**src/rtl/tt_sweep_ctrl.sv**
```systemverilog
// tt_sweep_ctrl: truth-table sweep sequencer for a 3-input, 1-output logic block.
// Drives rows 000..111, settles, samples, builds an 8-bit code (row 000 = MSB),
// and compares it against EXPECTED.
// Optional feature macro: TT_SWEEP_STABLE_CHECK_EN. When it is defined, the
// block output is also registered on the last settle cycle of each row, and a
// row is flagged unstable if the output moved between that cycle and the
// sample cycle.

module tt_sweep_ctrl #(
  parameter int unsigned SETTLE_CYCLES = 4,
  parameter logic [7:0]  EXPECTED      = 8'hDA
) (
  input  logic       clk,
  input  logic       rst,
  input  logic       start,
  input  logic       dut_out,
  output logic [2:0] dut_in,
  output logic       busy,
  output logic       done,
  output logic       pass,
  output logic [7:0] result,
  output logic [7:0] fail_mask,
  output logic [7:0] unstable_mask
);

  localparam int unsigned CNT_W = $clog2(SETTLE_CYCLES + 1);
  localparam int unsigned ROW_W = 3;
  localparam int unsigned TT_W  = 8;

  localparam logic [CNT_W-1:0] CNT_RELOAD = CNT_W'(SETTLE_CYCLES - 1);
  localparam logic [ROW_W-1:0] LAST_ROW   = ROW_W'(7);

  typedef enum logic [1:0] {
    ST_IDLE,
    ST_SETTLE,
    ST_SAMPLE,
    ST_DONE
  } state_t;

  state_t            state_q;
  logic [CNT_W-1:0]  cnt_q;
  logic [ROW_W-1:0]  row_q;
  logic              busy_q;
  logic              done_q;
  logic              pass_q;
  logic [TT_W-1:0]   result_q;
  logic [TT_W-1:0]   fail_q;

  logic [ROW_W-1:0]  bit_idx_c;
  logic [TT_W-1:0]   result_d;
  logic              pass_d;

`ifdef TT_SWEEP_STABLE_CHECK_EN
  logic              settle_ref_q;
  logic [TT_W-1:0]   unstable_q;
  logic [TT_W-1:0]   unstable_d;
`endif

  // Row k lands in bit 7-k so that row 000 becomes the MSB of the code
  assign bit_idx_c = LAST_ROW - row_q;

  // Result, stability mask and verdict as they will be after this row's sample
  always_comb begin
    result_d            = result_q;
    result_d[bit_idx_c] = dut_out;
`ifdef TT_SWEEP_STABLE_CHECK_EN
    unstable_d = unstable_q;
    if (dut_out != settle_ref_q) begin
      unstable_d[bit_idx_c] = 1'b1;
    end
    pass_d = (result_d == EXPECTED) && (unstable_d == '0);
`else
    pass_d = (result_d == EXPECTED);
`endif
  end

  // Sweep sequencer: state, settle counter, row index and all registered outputs
  always_ff @(posedge clk or posedge rst) begin
    if (rst) begin
      state_q  <= ST_IDLE;
      cnt_q    <= '0;
      row_q    <= '0;
      busy_q   <= 1'b0;
      done_q   <= 1'b0;
      pass_q   <= 1'b0;
      result_q <= '0;
      fail_q   <= '0;
`ifdef TT_SWEEP_STABLE_CHECK_EN
      settle_ref_q <= 1'b0;
      unstable_q   <= '0;
`endif
    end else begin
      case (state_q)
        ST_IDLE, ST_DONE: begin
          if (start) begin
            state_q  <= ST_SETTLE;
            cnt_q    <= CNT_RELOAD;
            row_q    <= '0;
            busy_q   <= 1'b1;
            done_q   <= 1'b0;
            pass_q   <= 1'b0;
            result_q <= '0;
            fail_q   <= '0;
`ifdef TT_SWEEP_STABLE_CHECK_EN
            unstable_q <= '0;
`endif
          end
        end

        ST_SETTLE: begin
          if (cnt_q == '0) begin
            state_q <= ST_SAMPLE;
`ifdef TT_SWEEP_STABLE_CHECK_EN
            settle_ref_q <= dut_out;
`endif
          end else begin
            cnt_q <= cnt_q - CNT_W'(1);
          end
        end

        ST_SAMPLE: begin
          result_q <= result_d;
`ifdef TT_SWEEP_STABLE_CHECK_EN
          unstable_q <= unstable_d;
`endif
          if (row_q != LAST_ROW) begin
            row_q   <= row_q + ROW_W'(1);
            cnt_q   <= CNT_RELOAD;
            state_q <= ST_SETTLE;
          end else begin
            state_q <= ST_DONE;
            busy_q  <= 1'b0;
            done_q  <= 1'b1;
            pass_q  <= pass_d;
            fail_q  <= result_d ^ EXPECTED;
          end
        end

        default: begin
          state_q <= ST_IDLE;
        end
      endcase
    end
  end

  // Output mapping
  assign dut_in    = row_q;
  assign busy      = busy_q;
  assign done      = done_q;
  assign pass      = pass_q;
  assign result    = result_q;
  assign fail_mask = fail_q;

`ifdef TT_SWEEP_STABLE_CHECK_EN
  assign unstable_mask = unstable_q;
`else
  assign unstable_mask = '0;
`endif

endmodule

```
**config.mk**
```make
export PLATFORM = asap7
export DESIGN_NAME = tt_sweep_ctrl
export DESIGN_NICKNAME = d
export VERILOG_FILES = /design/src/rtl/tt_sweep_ctrl.sv
export SDC_FILE = /design/constraint.sdc
export NUM_CORES = 1
export LEC_CHECK = 0
export BUFFER_PORTS_ARGS = -buffer_cell BUFx2_ASAP7_75t_R
export CORE_MARGIN = 3
export CORE_UTILIZATION = 48
export CORNER = TC
export CTS_CLUSTER_SIZE = 16
export DETAILED_ROUTE_END_ITERATION = 7
export PLACE_DENSITY = 0.72
export SYNTH_ARGS = -nofsm -noshare
export SYNTH_HDL_FRONTEND = slang
export SYNTH_SLANG_ARGS = --single-unit
```
**constraint.sdc**
```tcl
# times in ps, capacitances in fF
create_clock -name clk -period 380 [get_ports clk]
set_input_delay 38 -clock clk [delete_from_list [all_inputs] [get_ports clk]]
set_output_delay 38 -clock clk [all_outputs]
set_load 2 [all_outputs]
```
==> impl_metrics.json, run 1 <==
{
  "grt_util_all_layers_pct": 3.72,
  "design.core.area_sq_um": 44.1,
  "fin_skew_ps": 4.86,
  "ys_warn_count": 1,
  "min-delay-start": "dut_out",
  "fin_util_pct": 59.3,
  "cap_violations": 0,
  "yosysTopAreaCell": "DFFASRHQNx1",
  "finalCriticalPeriod_ps": 301,
  "path_max_fanout": 13,
  "critPathMaxStageDelay_ps": 109,
  "rows": 24,
  "synthTopCellsByArea": "DFFASRHQNx1, OA21x2, INVx1",
  "crit_path_end_kind": "flip-flop",
  "cts_setup_buffers": 0,
  "drcViolationCount": 0,
  "ctsHtreeMaxLevel": 1,
  "crit_required_ps": 416,
  "critPathArrivalTime_ps": 337,
  "cts_made_buffers": 3,
  "status": "completed",
  "dieArea_sq_um": 165,
  "portBuffers": 25,
  "path_cells": "OR2x2 > OR4x1 > OA21x2 > OAI21x1 > OA21x2",
  "pre_cts_ws_ps": 90.0,
  "root_buffer": "BUFx2",
  "chipHeight_um": 12.8,
  "clk_pin_slew_ps": 44,
  "yosysMostFrequentCell": "DFFASRHQNx1",
  "hold_class": "input port to flip-flop",
  "vdd_ir_drop_max_uv": 2020,
  "drtPass1Iterations": 2,
  "ctsResizeCount": 0,
  "fillers": 256,
  "path_buf_inv": 0,
  "tns_ps": 0,
  "antenna_left": 0,
  "io_pins": 34,
  "synth_cell_types": 32,
  "ctsHoldBuffers": 0,
  "drt_iter0_markers": 37,
  "vias": 1661,
  "grt_pass1_wl_um": 788,
  "cts_tree": "done",
  "fin_nets": 216,
  "maxSlewViolCount": 0,
  "synth_flop_cell": "DFFASRHQNx1",
  "r2r-start": "dut_in[0]",
  "worst_slew_pin_slew_ps": 228,
  "hold_viol": 0,
  "avgSynthCellArea_sq_um": 0.137,
  "maxSlewHeadroom_pct": 28.6,
  "fmax_mhz": 3320,
  "wl_m4_um": 77,
  "antenna_cells": 0,
  "fin_crit_sh_pct": 79.2,
  "syn_to_final_growth_pct": 16.7,
  "layout-drive-gt1-share_pct": 29.4,
  "clkSinkCount": 27,
  "yosysSeqAreaShare_pct": 45.7,
  "synthCells": 163,
  "critPathLaunch": "dut_in[0]",
  "rsz0062_at_grt": "no",
  "critical_path_class": "flip-flop to flip-flop",
  "globalplace.congestion": 0.506,
  "viasPerCell": 6.41,
  "grt_max_degree": 28,
  "setup_ws_ps": 79.0,
  "die_x_um": 12.8,
  "crit_path_start_kind": "flip-flop",
  "wire_per_inst_um": 1.95,
  "syn-cell-area_sq_um": 22.4,
  "grt_pass1_vias": 1537,
  "wl_m3_um": 242,
  "start_util_pct": 50.8,
  "clkLatencyLatePin_ps": 51,
  "grt_overflow": 0,
  "synth_top_area_share_pct": 45.7,
  "async_reset_ff_share_pct": 100,
  "crit_slowest_cell": "DFFASRHQNx1",
  "setup_viol": 0,
  "yosys-top-cells-count": "DFFASRHQNx1, INVx1, AO21x1, OA21x2, BUFx2",
  "hpwl_um": 407,
  "clk_path_buf_depth": 2,
  "crit_top_cell": "OA21x2",
  "drt-m2-wl_um": 162,
  "p_leak_nw": 18.2,
  "ys_ff_latch": 27,
  "critical_path.top_delay_family": "flip-flops",
  "wirelength_um": 506,
  "powerDensity_nw_per_um2": 11100
}
-- where the power goes --
part / switching [W] / internal [W] / total, W
sequential: 0.0000265 / 0.0000791 / 0.000106
combinational: 0.0000848 / 0.0000645 / 0.000149
clock: 0.0000242 / 0.0000108 / 0.0000350
-- per-layer routing --
metal | vias to the layer above | track usage, % | part of all wire, %
M1 | 607 | - | -
M2 | 897 | 7.37 | 32
M3 | 133 | 7.21 | 48
M4 | 24 | 2.25 | 15
M5 | 0 | 1.33 | 4.7
M6 | 0 | 0 | 0
M7 | - | 0 | 0
-- cell families (layout without fill, tap and decap cells) --
family                     count (synthesis)  count (layout)  synth area share (%)
and+or+nand+nor                           35              35                  14.4
AOI/OAI and AO/OA                         49              49                  24.7
adders and majority gates                  2               2                  1.17
other                                      2              35                 0.390
DFF                                       27              27                  45.7
buffers and inverters                     46              61                  12.3
xor gates and xnor gates                   2               2                  1.43
-- path summary, 6_finish.rpt --
check	slack [ps]	end	cells after the start
max	79	cnt_q[2]	5
min	12	fail_mask[0]	2
max reg2reg	79	cnt_q[2]	5
min reg2reg	56	fail_mask[2]	1
max in group asynchronous	304	result[3]	2
min in group asynchronous	38	done	2
-- cells in the final DEF (no fill, tap or decap), types with 2 or more instances in the layout --
master / instances
DFFASRHQNx1: 27
AO21x1: 12
AOI21x1: 3
OAI21x1: 6
AND2x2: 3
XOR2x2: 2
AO32x1: 8
INVx2: 4
AND4x1: 3
AND3x1: 7
NOR2x1: 3
TIELOx1: 8
OAI22x1: 3
OR2x2: 4
BUFx2: 29
NAND2x1: 5
OA211x2: 2
OA21x2: 12
OR3x1: 4
MAJx2: 2
OR4x1: 4
TIEHIx1: 27
INVx1: 26
-- final cells by class --
class	instances	area, sq um	share of cell area (%)
timing repair buffer	26	1.91	7.31
clock buffer	4	0.292	1.12
tap	48	1.40	5.35
multi-input combinational	88	9.33	35.7
tie	35	1.53	5.86
sequential	27	10.2	39.2
inverter	31	1.44	5.52
-- worst register-to-register path, stage delays in order, from the launching register on --
cell	delay, ps
DFFASRHQNx1	109
OR2x2	46
OR4x1	54
OA21x2	27
OAI21x1	20
OA21x2	31
-- flip-flops by register name, summed over array words and instances, names as in the netlist --
| signal | count |
|---|---|
| fail_mask | 8 |
| done | 1 |
| state_q | 2 |
| pass | 1 |
| busy | 1 |
| dut_in | 3 |
| cnt_q | 3 |
| result | 8 |
-- stage by stage --
stage | hold WS [ps] | total power [W] | cell area (sq um) | cells
finish | 12.4 | 0.000290 | 26.1 | 259
global route | 9.78 | 0.000302 | 26.1 | 259
CTS | 11.2 | 0.000290 | 26.1 | 259
detailed placement | 57.2 | 0.000257 | 25.9 | 255
global placement | 59.1 | 0.000253 | 25.9 | 255
floorplan | 48.1 | 0.000241 | 23.9 | 196
No activity file was read; power rests on OpenSTA's default activity.
==> run 2: changes to the inputs <==
--- a/config.mk
+++ b/config.mk
@@ -11,7 +11,7 @@
 export CORNER = TC
 export CTS_CLUSTER_SIZE = 16
 export DETAILED_ROUTE_END_ITERATION = 7
-export PLACE_DENSITY = 0.72
+export PLACE_DENSITY = 0.75
 export SYNTH_ARGS = -nofsm -noshare
 export SYNTH_HDL_FRONTEND = slang
 export SYNTH_SLANG_ARGS = --single-unit
==> constraint.sdc (replaced) <==
# times in ps, capacitances in fF
create_clock -name clk -period 275 [get_ports clk]
set_input_delay 27.5 -clock clk [delete_from_list [all_inputs] [get_ports clk]]
set_output_delay 27.5 -clock clk [all_outputs]
set_load 2 [all_outputs]
==> impl_metrics.json, run 2 (synthesized netlist as in run 1, its figures left out) <==
{
  "status": "completed",
  "path_max_fanout": 9,
  "drt_iter0_markers": 20,
  "pre_cts_ws_ps": 0.409,
  "setup_viol": 0,
  "start_util_pct": 50.8,
  "antenna_cells": 0,
  "root_buffer": "BUFx2",
  "grt_overflow": 0,
  "dieArea_sq_um": 165,
  "hold_viol": 0,
  "crit_path_end_kind": "flip-flop",
  "rows": 24,
  "viasPerCell": 6.12,
  "fmax_mhz": 3760,
  "cap_violations": 0,
  "finalCriticalPeriod_ps": 266,
  "hpwl_um": 384,
  "final_cell_mix": "BUFx2, DFFASRHQNx1, TIEHIx1, INVx1",
  "fin_crit_sh_pct": 96.7,
  "layout-drive-gt1-share_pct": 32.6,
  "powerDensity_nw_per_um2": 15300,
  "drcViolationCount": 0,
  "io_pins": 34,
  "chipHeight_um": 12.8,
  "grt_util_all_layers_pct": 3.53,
  "rrSetupSlack_ps": 9,
  "hold_class": "input port to flip-flop",
  "critical_path.top_delay_family": "simple AND/OR/NAND/NOR gates",
  "globalplace.congestion": 0.507,
  "crit_slowest_cell": "DFFASRHQNx1",
  "cts_tree": "done",
  "clk_path_buf_depth": 2,
  "path_cells": "BUFx3 > NAND2x1 > OR4x1 > OA21x2 > OR5x1 > OAI21x1",
  "clkLatencyLatePin_ps": 51,
  "vdd_ir_drop_max_uv": 3950,
  "crit_required_ps": 307,
  "fin_total_pwr_w": 0.000414,
  "wl_m4_um": 63,
  "tns_ps": 0,
  "design.core.area_sq_um": 44.1,
  "cts_made_buffers": 3,
  "die_x_um": 12.8,
  "wirelength_um": 483,
  "final_area_sq_um": 27.0,
  "drtPass1Iterations": 2,
  "path_buf_inv": 1,
  "grt_pass1_wl_um": 749,
  "critPathArrivalTime_ps": 298,
  "worst_slew_pin_slew_ps": 87.8,
  "p_leak_nw": 19.6,
  "antenna_left": 0,
  "clkSinkCount": 27,
  "portBuffers": 25,
  "final_common_cell": "BUFx2",
  "setup_ws_ps": 9.06,
  "syn_to_final_growth_pct": 20.7,
  "fin_skew_ps": 5.01,
  "maxSlewViolCount": 0,
  "maxSlewHeadroom_pct": 72.6,
  "drt-m2-wl_um": 176,
  "critPathMaxStageDelay_ps": 72,
  "fin_nets": 226,
  "grt_max_degree": 28,
  "crit_path_start_kind": "flip-flop",
  "wl_m3_um": 226,
  "rsz0062_at_grt": "no",
  "ctsHtreeMaxLevel": 1,
  "critical_path_class": "flip-flop to flip-flop",
  "place_area_sq_um": 26.5,
  "clk_pin_slew_ps": 43,
  "wire_per_inst_um": 1.80,
  "vias": 1647,
  "grt_pass1_vias": 1493
}
[run 2: cell type report]
class / count / area [sq um]
tie cells: 35 / 1.53
repair buffers: 36 / 2.81
clock buffers: 4 / 0.292
flip-flops and latches: 27 / 10.2
multi-input cells: 88 / 9.33
fillers: 260 / 17.0
well taps: 48 / 1.40
inverters: 31 / 1.44
[run 2: per-layer routing]
layer | GRT usage (%) | up-vias | share of wire, %
M7 | 0 | - | 0
M1 | - | 627 | -
M2 | 7.36 | 912 | 36
M6 | 0 | 0 | 0
M4 | 2.20 | 21 | 13
M5 | 1.15 | 0 | 3.7
M3 | 6.57 | 87 | 47
[run 2: what timing repair did]
item | CTS | global route
endpoints found under the setup margin | 1 | 0
gates resized for setup | 0 | 0
setup buffers | 1 | 0
hold buffers | 1 | 1
endpoints found under the hold margin | 8 | 2
[run 2: where the power goes]
| group | switching [W] | total [W] | internal [W] |
|---|---|---|---|
| Clock | 0.0000332 | 0.0000481 | 0.0000149 |
| Combinational | 0.000133 | 0.000236 | 0.000103 |
| Sequential | 0.0000210 | 0.000130 | 0.000109 |
[run 2: worst register-to-register path: stages (launching register included)]
cell and delay, ps:
DFFASRHQNx1 72, BUFx3 34, NAND2x1 22, OR4x1 41, OA21x2 18, OR5x1 47, OAI21x1 14
[run 2: per-stage QoR]
| stage | util [%] | hold slack [ps] | cells |
|---|---|---|---|
| 2_1_floorplan | - | 37.6 | 196 |
| 6_report | 61.3 | 11.9 | 269 |
| 3_5_place_dp | 60.0 | 57.3 | 262 |
| 3_3_place_gp | 60.0 | 57.3 | 262 |
| 4_1_cts | 61.2 | 0.249 | 268 |
| 5_1_grt | 61.3 | 11.3 | 269 |
[run 2: final timing paths]
kind,depth (start not counted),to,start
max reg2reg,6,pass,dut_in[1]
min,3,state_q[0],start
max in group asynchronous,4,state_q[1],rst
min in group asynchronous,4,result[0],rst
max,6,pass,dut_in[1]
min reg2reg,1,fail_mask[2],fail_mask[2]
==> run 3: changes to the inputs <==
--- a/config.mk
+++ b/config.mk
@@ -7,11 +7,12 @@
 export LEC_CHECK = 0
 export BUFFER_PORTS_ARGS = -buffer_cell BUFx2_ASAP7_75t_R
 export CORE_MARGIN = 3
-export CORE_UTILIZATION = 48
+export CORE_UTILIZATION = 40
 export CORNER = TC
 export CTS_CLUSTER_SIZE = 16
 export DETAILED_ROUTE_END_ITERATION = 7
-export PLACE_DENSITY = 0.75
+export MAX_ROUTING_LAYER = M5
+export PLACE_DENSITY = 0.65
 export SYNTH_ARGS = -nofsm -noshare
 export SYNTH_HDL_FRONTEND = slang
 export SYNTH_SLANG_ARGS = --single-unit
==> impl_metrics.json, run 3 (synthesized netlist as in run 1, its figures left out) <==
{
  "critPathMaxStageDelay_ps": 76,
  "wire_per_inst_um": 1.81,
  "maxSlewHeadroom_pct": 66.3,
  "crit_required_ps": 306,
  "maxSlewViolCount": 0,
  "critical_path_class": "flip-flop to flip-flop",
  "fin_cells": 273,
  "syn_to_final_growth_pct": 21.2,
  "crit_slowest_cell": "DFFASRHQNx1",
  "drt_iter0_markers": 49,
  "r2r-end": "pass",
  "fmax_mhz": 3720,
  "rr_worst_depth": 6,
  "layout-drive-gt1-share_pct": 32.6,
  "dieArea_sq_um": 182,
  "rrSetupSlack_ps": 6,
  "crit_path_end_kind": "flip-flop",
  "fin_skew_ps": 5.38,
  "antenna_left": 0,
  "status": "completed",
  "fillers": 305,
  "final_cell_mix": "BUFx2, DFFASRHQNx1, TIEHIx1, INVx1",
  "crit_path_start_kind": "flip-flop",
  "die_x_um": 13.5,
  "grt_util_all_layers_pct": 4.26,
  "setup_viol": 0,
  "vias": 1635,
  "hold_class": "input port to asynchronous set/reset pin",
  "fin_util_pct": 51.9,
  "rows": 26,
  "chipHeight_um": 13.5,
  "place_area_sq_um": 26.6,
  "tns_ps": 0,
  "final_area_sq_um": 27.2,
  "cap_violations": 0,
  "design.core.area_sq_um": 52.3,
  "antenna_cells": 0,
  "critPathLaunch": "dut_in[1]",
  "globalplace.congestion": 0.546,
  "root_buffer": "BUFx2",
  "io_pins": 34,
  "path_cells": "BUFx3 > NAND2x1 > OR4x1 > OA21x2 > OR5x1 > OAI21x1",
  "fin_crit_sh_pct": 97.7,
  "r2r-start": "dut_in[1]",
  "fin_total_pwr_w": 0.000413,
  "p_leak_nw": 19.7,
  "clkLatencyLatePin_ps": 51,
  "drtPass1Iterations": 4,
  "viasPerCell": 5.99,
  "worst_slew_pin_slew_ps": 108,
  "rsz0062_at_grt": "no",
  "dpl.cell_count": 266,
  "cts_made_buffers": 3,
  "clk_path_buf_depth": 2,
  "critPathArrivalTime_ps": 300,
  "ctsHtreeMaxLevel": 1,
  "clk_pin_slew_ps": 44,
  "clkSinkCount": 27,
  "drcViolationCount": 0,
  "grt_pass1_wl_um": 768,
  "ctsResizeCount": 0,
  "start_util_pct": 42.8,
  "vdd_ir_drop_max_uv": 3950,
  "fin_nets": 226,
  "final_common_cell": "BUFx2",
  "grt_overflow": 0,
  "hold_viol": 0,
  "powerDensity_nw_per_um2": 15200,
  "grt_max_degree": 16,
  "finalCriticalPeriod_ps": 269,
  "cts_tree": "done",
  "critPathCapture": "pass",
  "hpwl_um": 394,
  "grt_pass1_vias": 1483,
  "wirelength_um": 493,
  "path_max_fanout": 7,
  "portBuffers": 25
}
[run 3: cell counts in the layout (fill, tap and decap cells not counted)]
No cell type changed its count.
[run 3: final cells by class]
| cell class | instances | area, sq um | share of cell area [%] |
|---|---|---|---|
| inverters | 31 | 1.44 | 5.31 |
| repair buffers | 36 | 2.81 | 10.4 |
| tie cells | 35 | 1.53 | 5.64 |
| well taps | 52 | 1.52 | 5.58 |
| clock buffers | 4 | 0.292 | 1.07 |
| flip-flops and latches | 27 | 10.2 | 37.7 |
| multi-input cells | 88 | 9.33 | 34.4 |
[run 3: worst max-delay path: cells and delay by family (launching register included)]
kind	cells	cell delay (ps)
flip-flops	1	76
buffers and inverters	1	33
AO/OA/AOI/OAI	2	32
AND/OR/NAND/NOR	3	108
[run 3: worst min path at each step]
stage	start	depth (start not counted)	slack, ps	to
6_report	rst	3	8	fail_mask[2]
5_1_grt	rst	3	8	result[7]
4_1_cts	dut_out	2	0.5	result[0]
3_5_place_dp	rst	2	56	fail_mask[2]
3_3_place_gp	rst	2	56	fail_mask[2]
2_1_floorplan	dut_out	1	38	fail_mask[0]
[run 3: stage by stage]
step	worst slack, ps	hold slack, ps
after global routing	1.72	8.22
after detailed placement	6.18	56.1
after global placement	9.33	56.0
final	6.44	8.29
after CTS	8.47	0.536
after floorplan	24.7	37.6
[run 3: timing repair]
item                                    4_1_cts  5_1_grt
endpoints found under the hold margin        12        2
endpoints found under the setup margin        1        0
hold buffers                                  1        1
setup buffers                                 1        0
[run 3: per-layer routing]
metal / vias up / routed length, um / GRT usage [%]
M4: 22 / 52 / 1.59
M5: 0 / 18 / 0.954
M2: 895 / 185 / 6.93
M6: 0 / 0 / -
M7: - / 0 / -
M1: 627 / - / -
M3: 91 / 237 / 6.45
[run 3: power breakdown]
part           leakage (nW)  internal (W)  switching [W]
registers              4.07      0.000109      0.0000209
clock network         0.273     0.0000149      0.0000333
logic                  15.3      0.000102       0.000132
total                  19.7      0.000226       0.000187
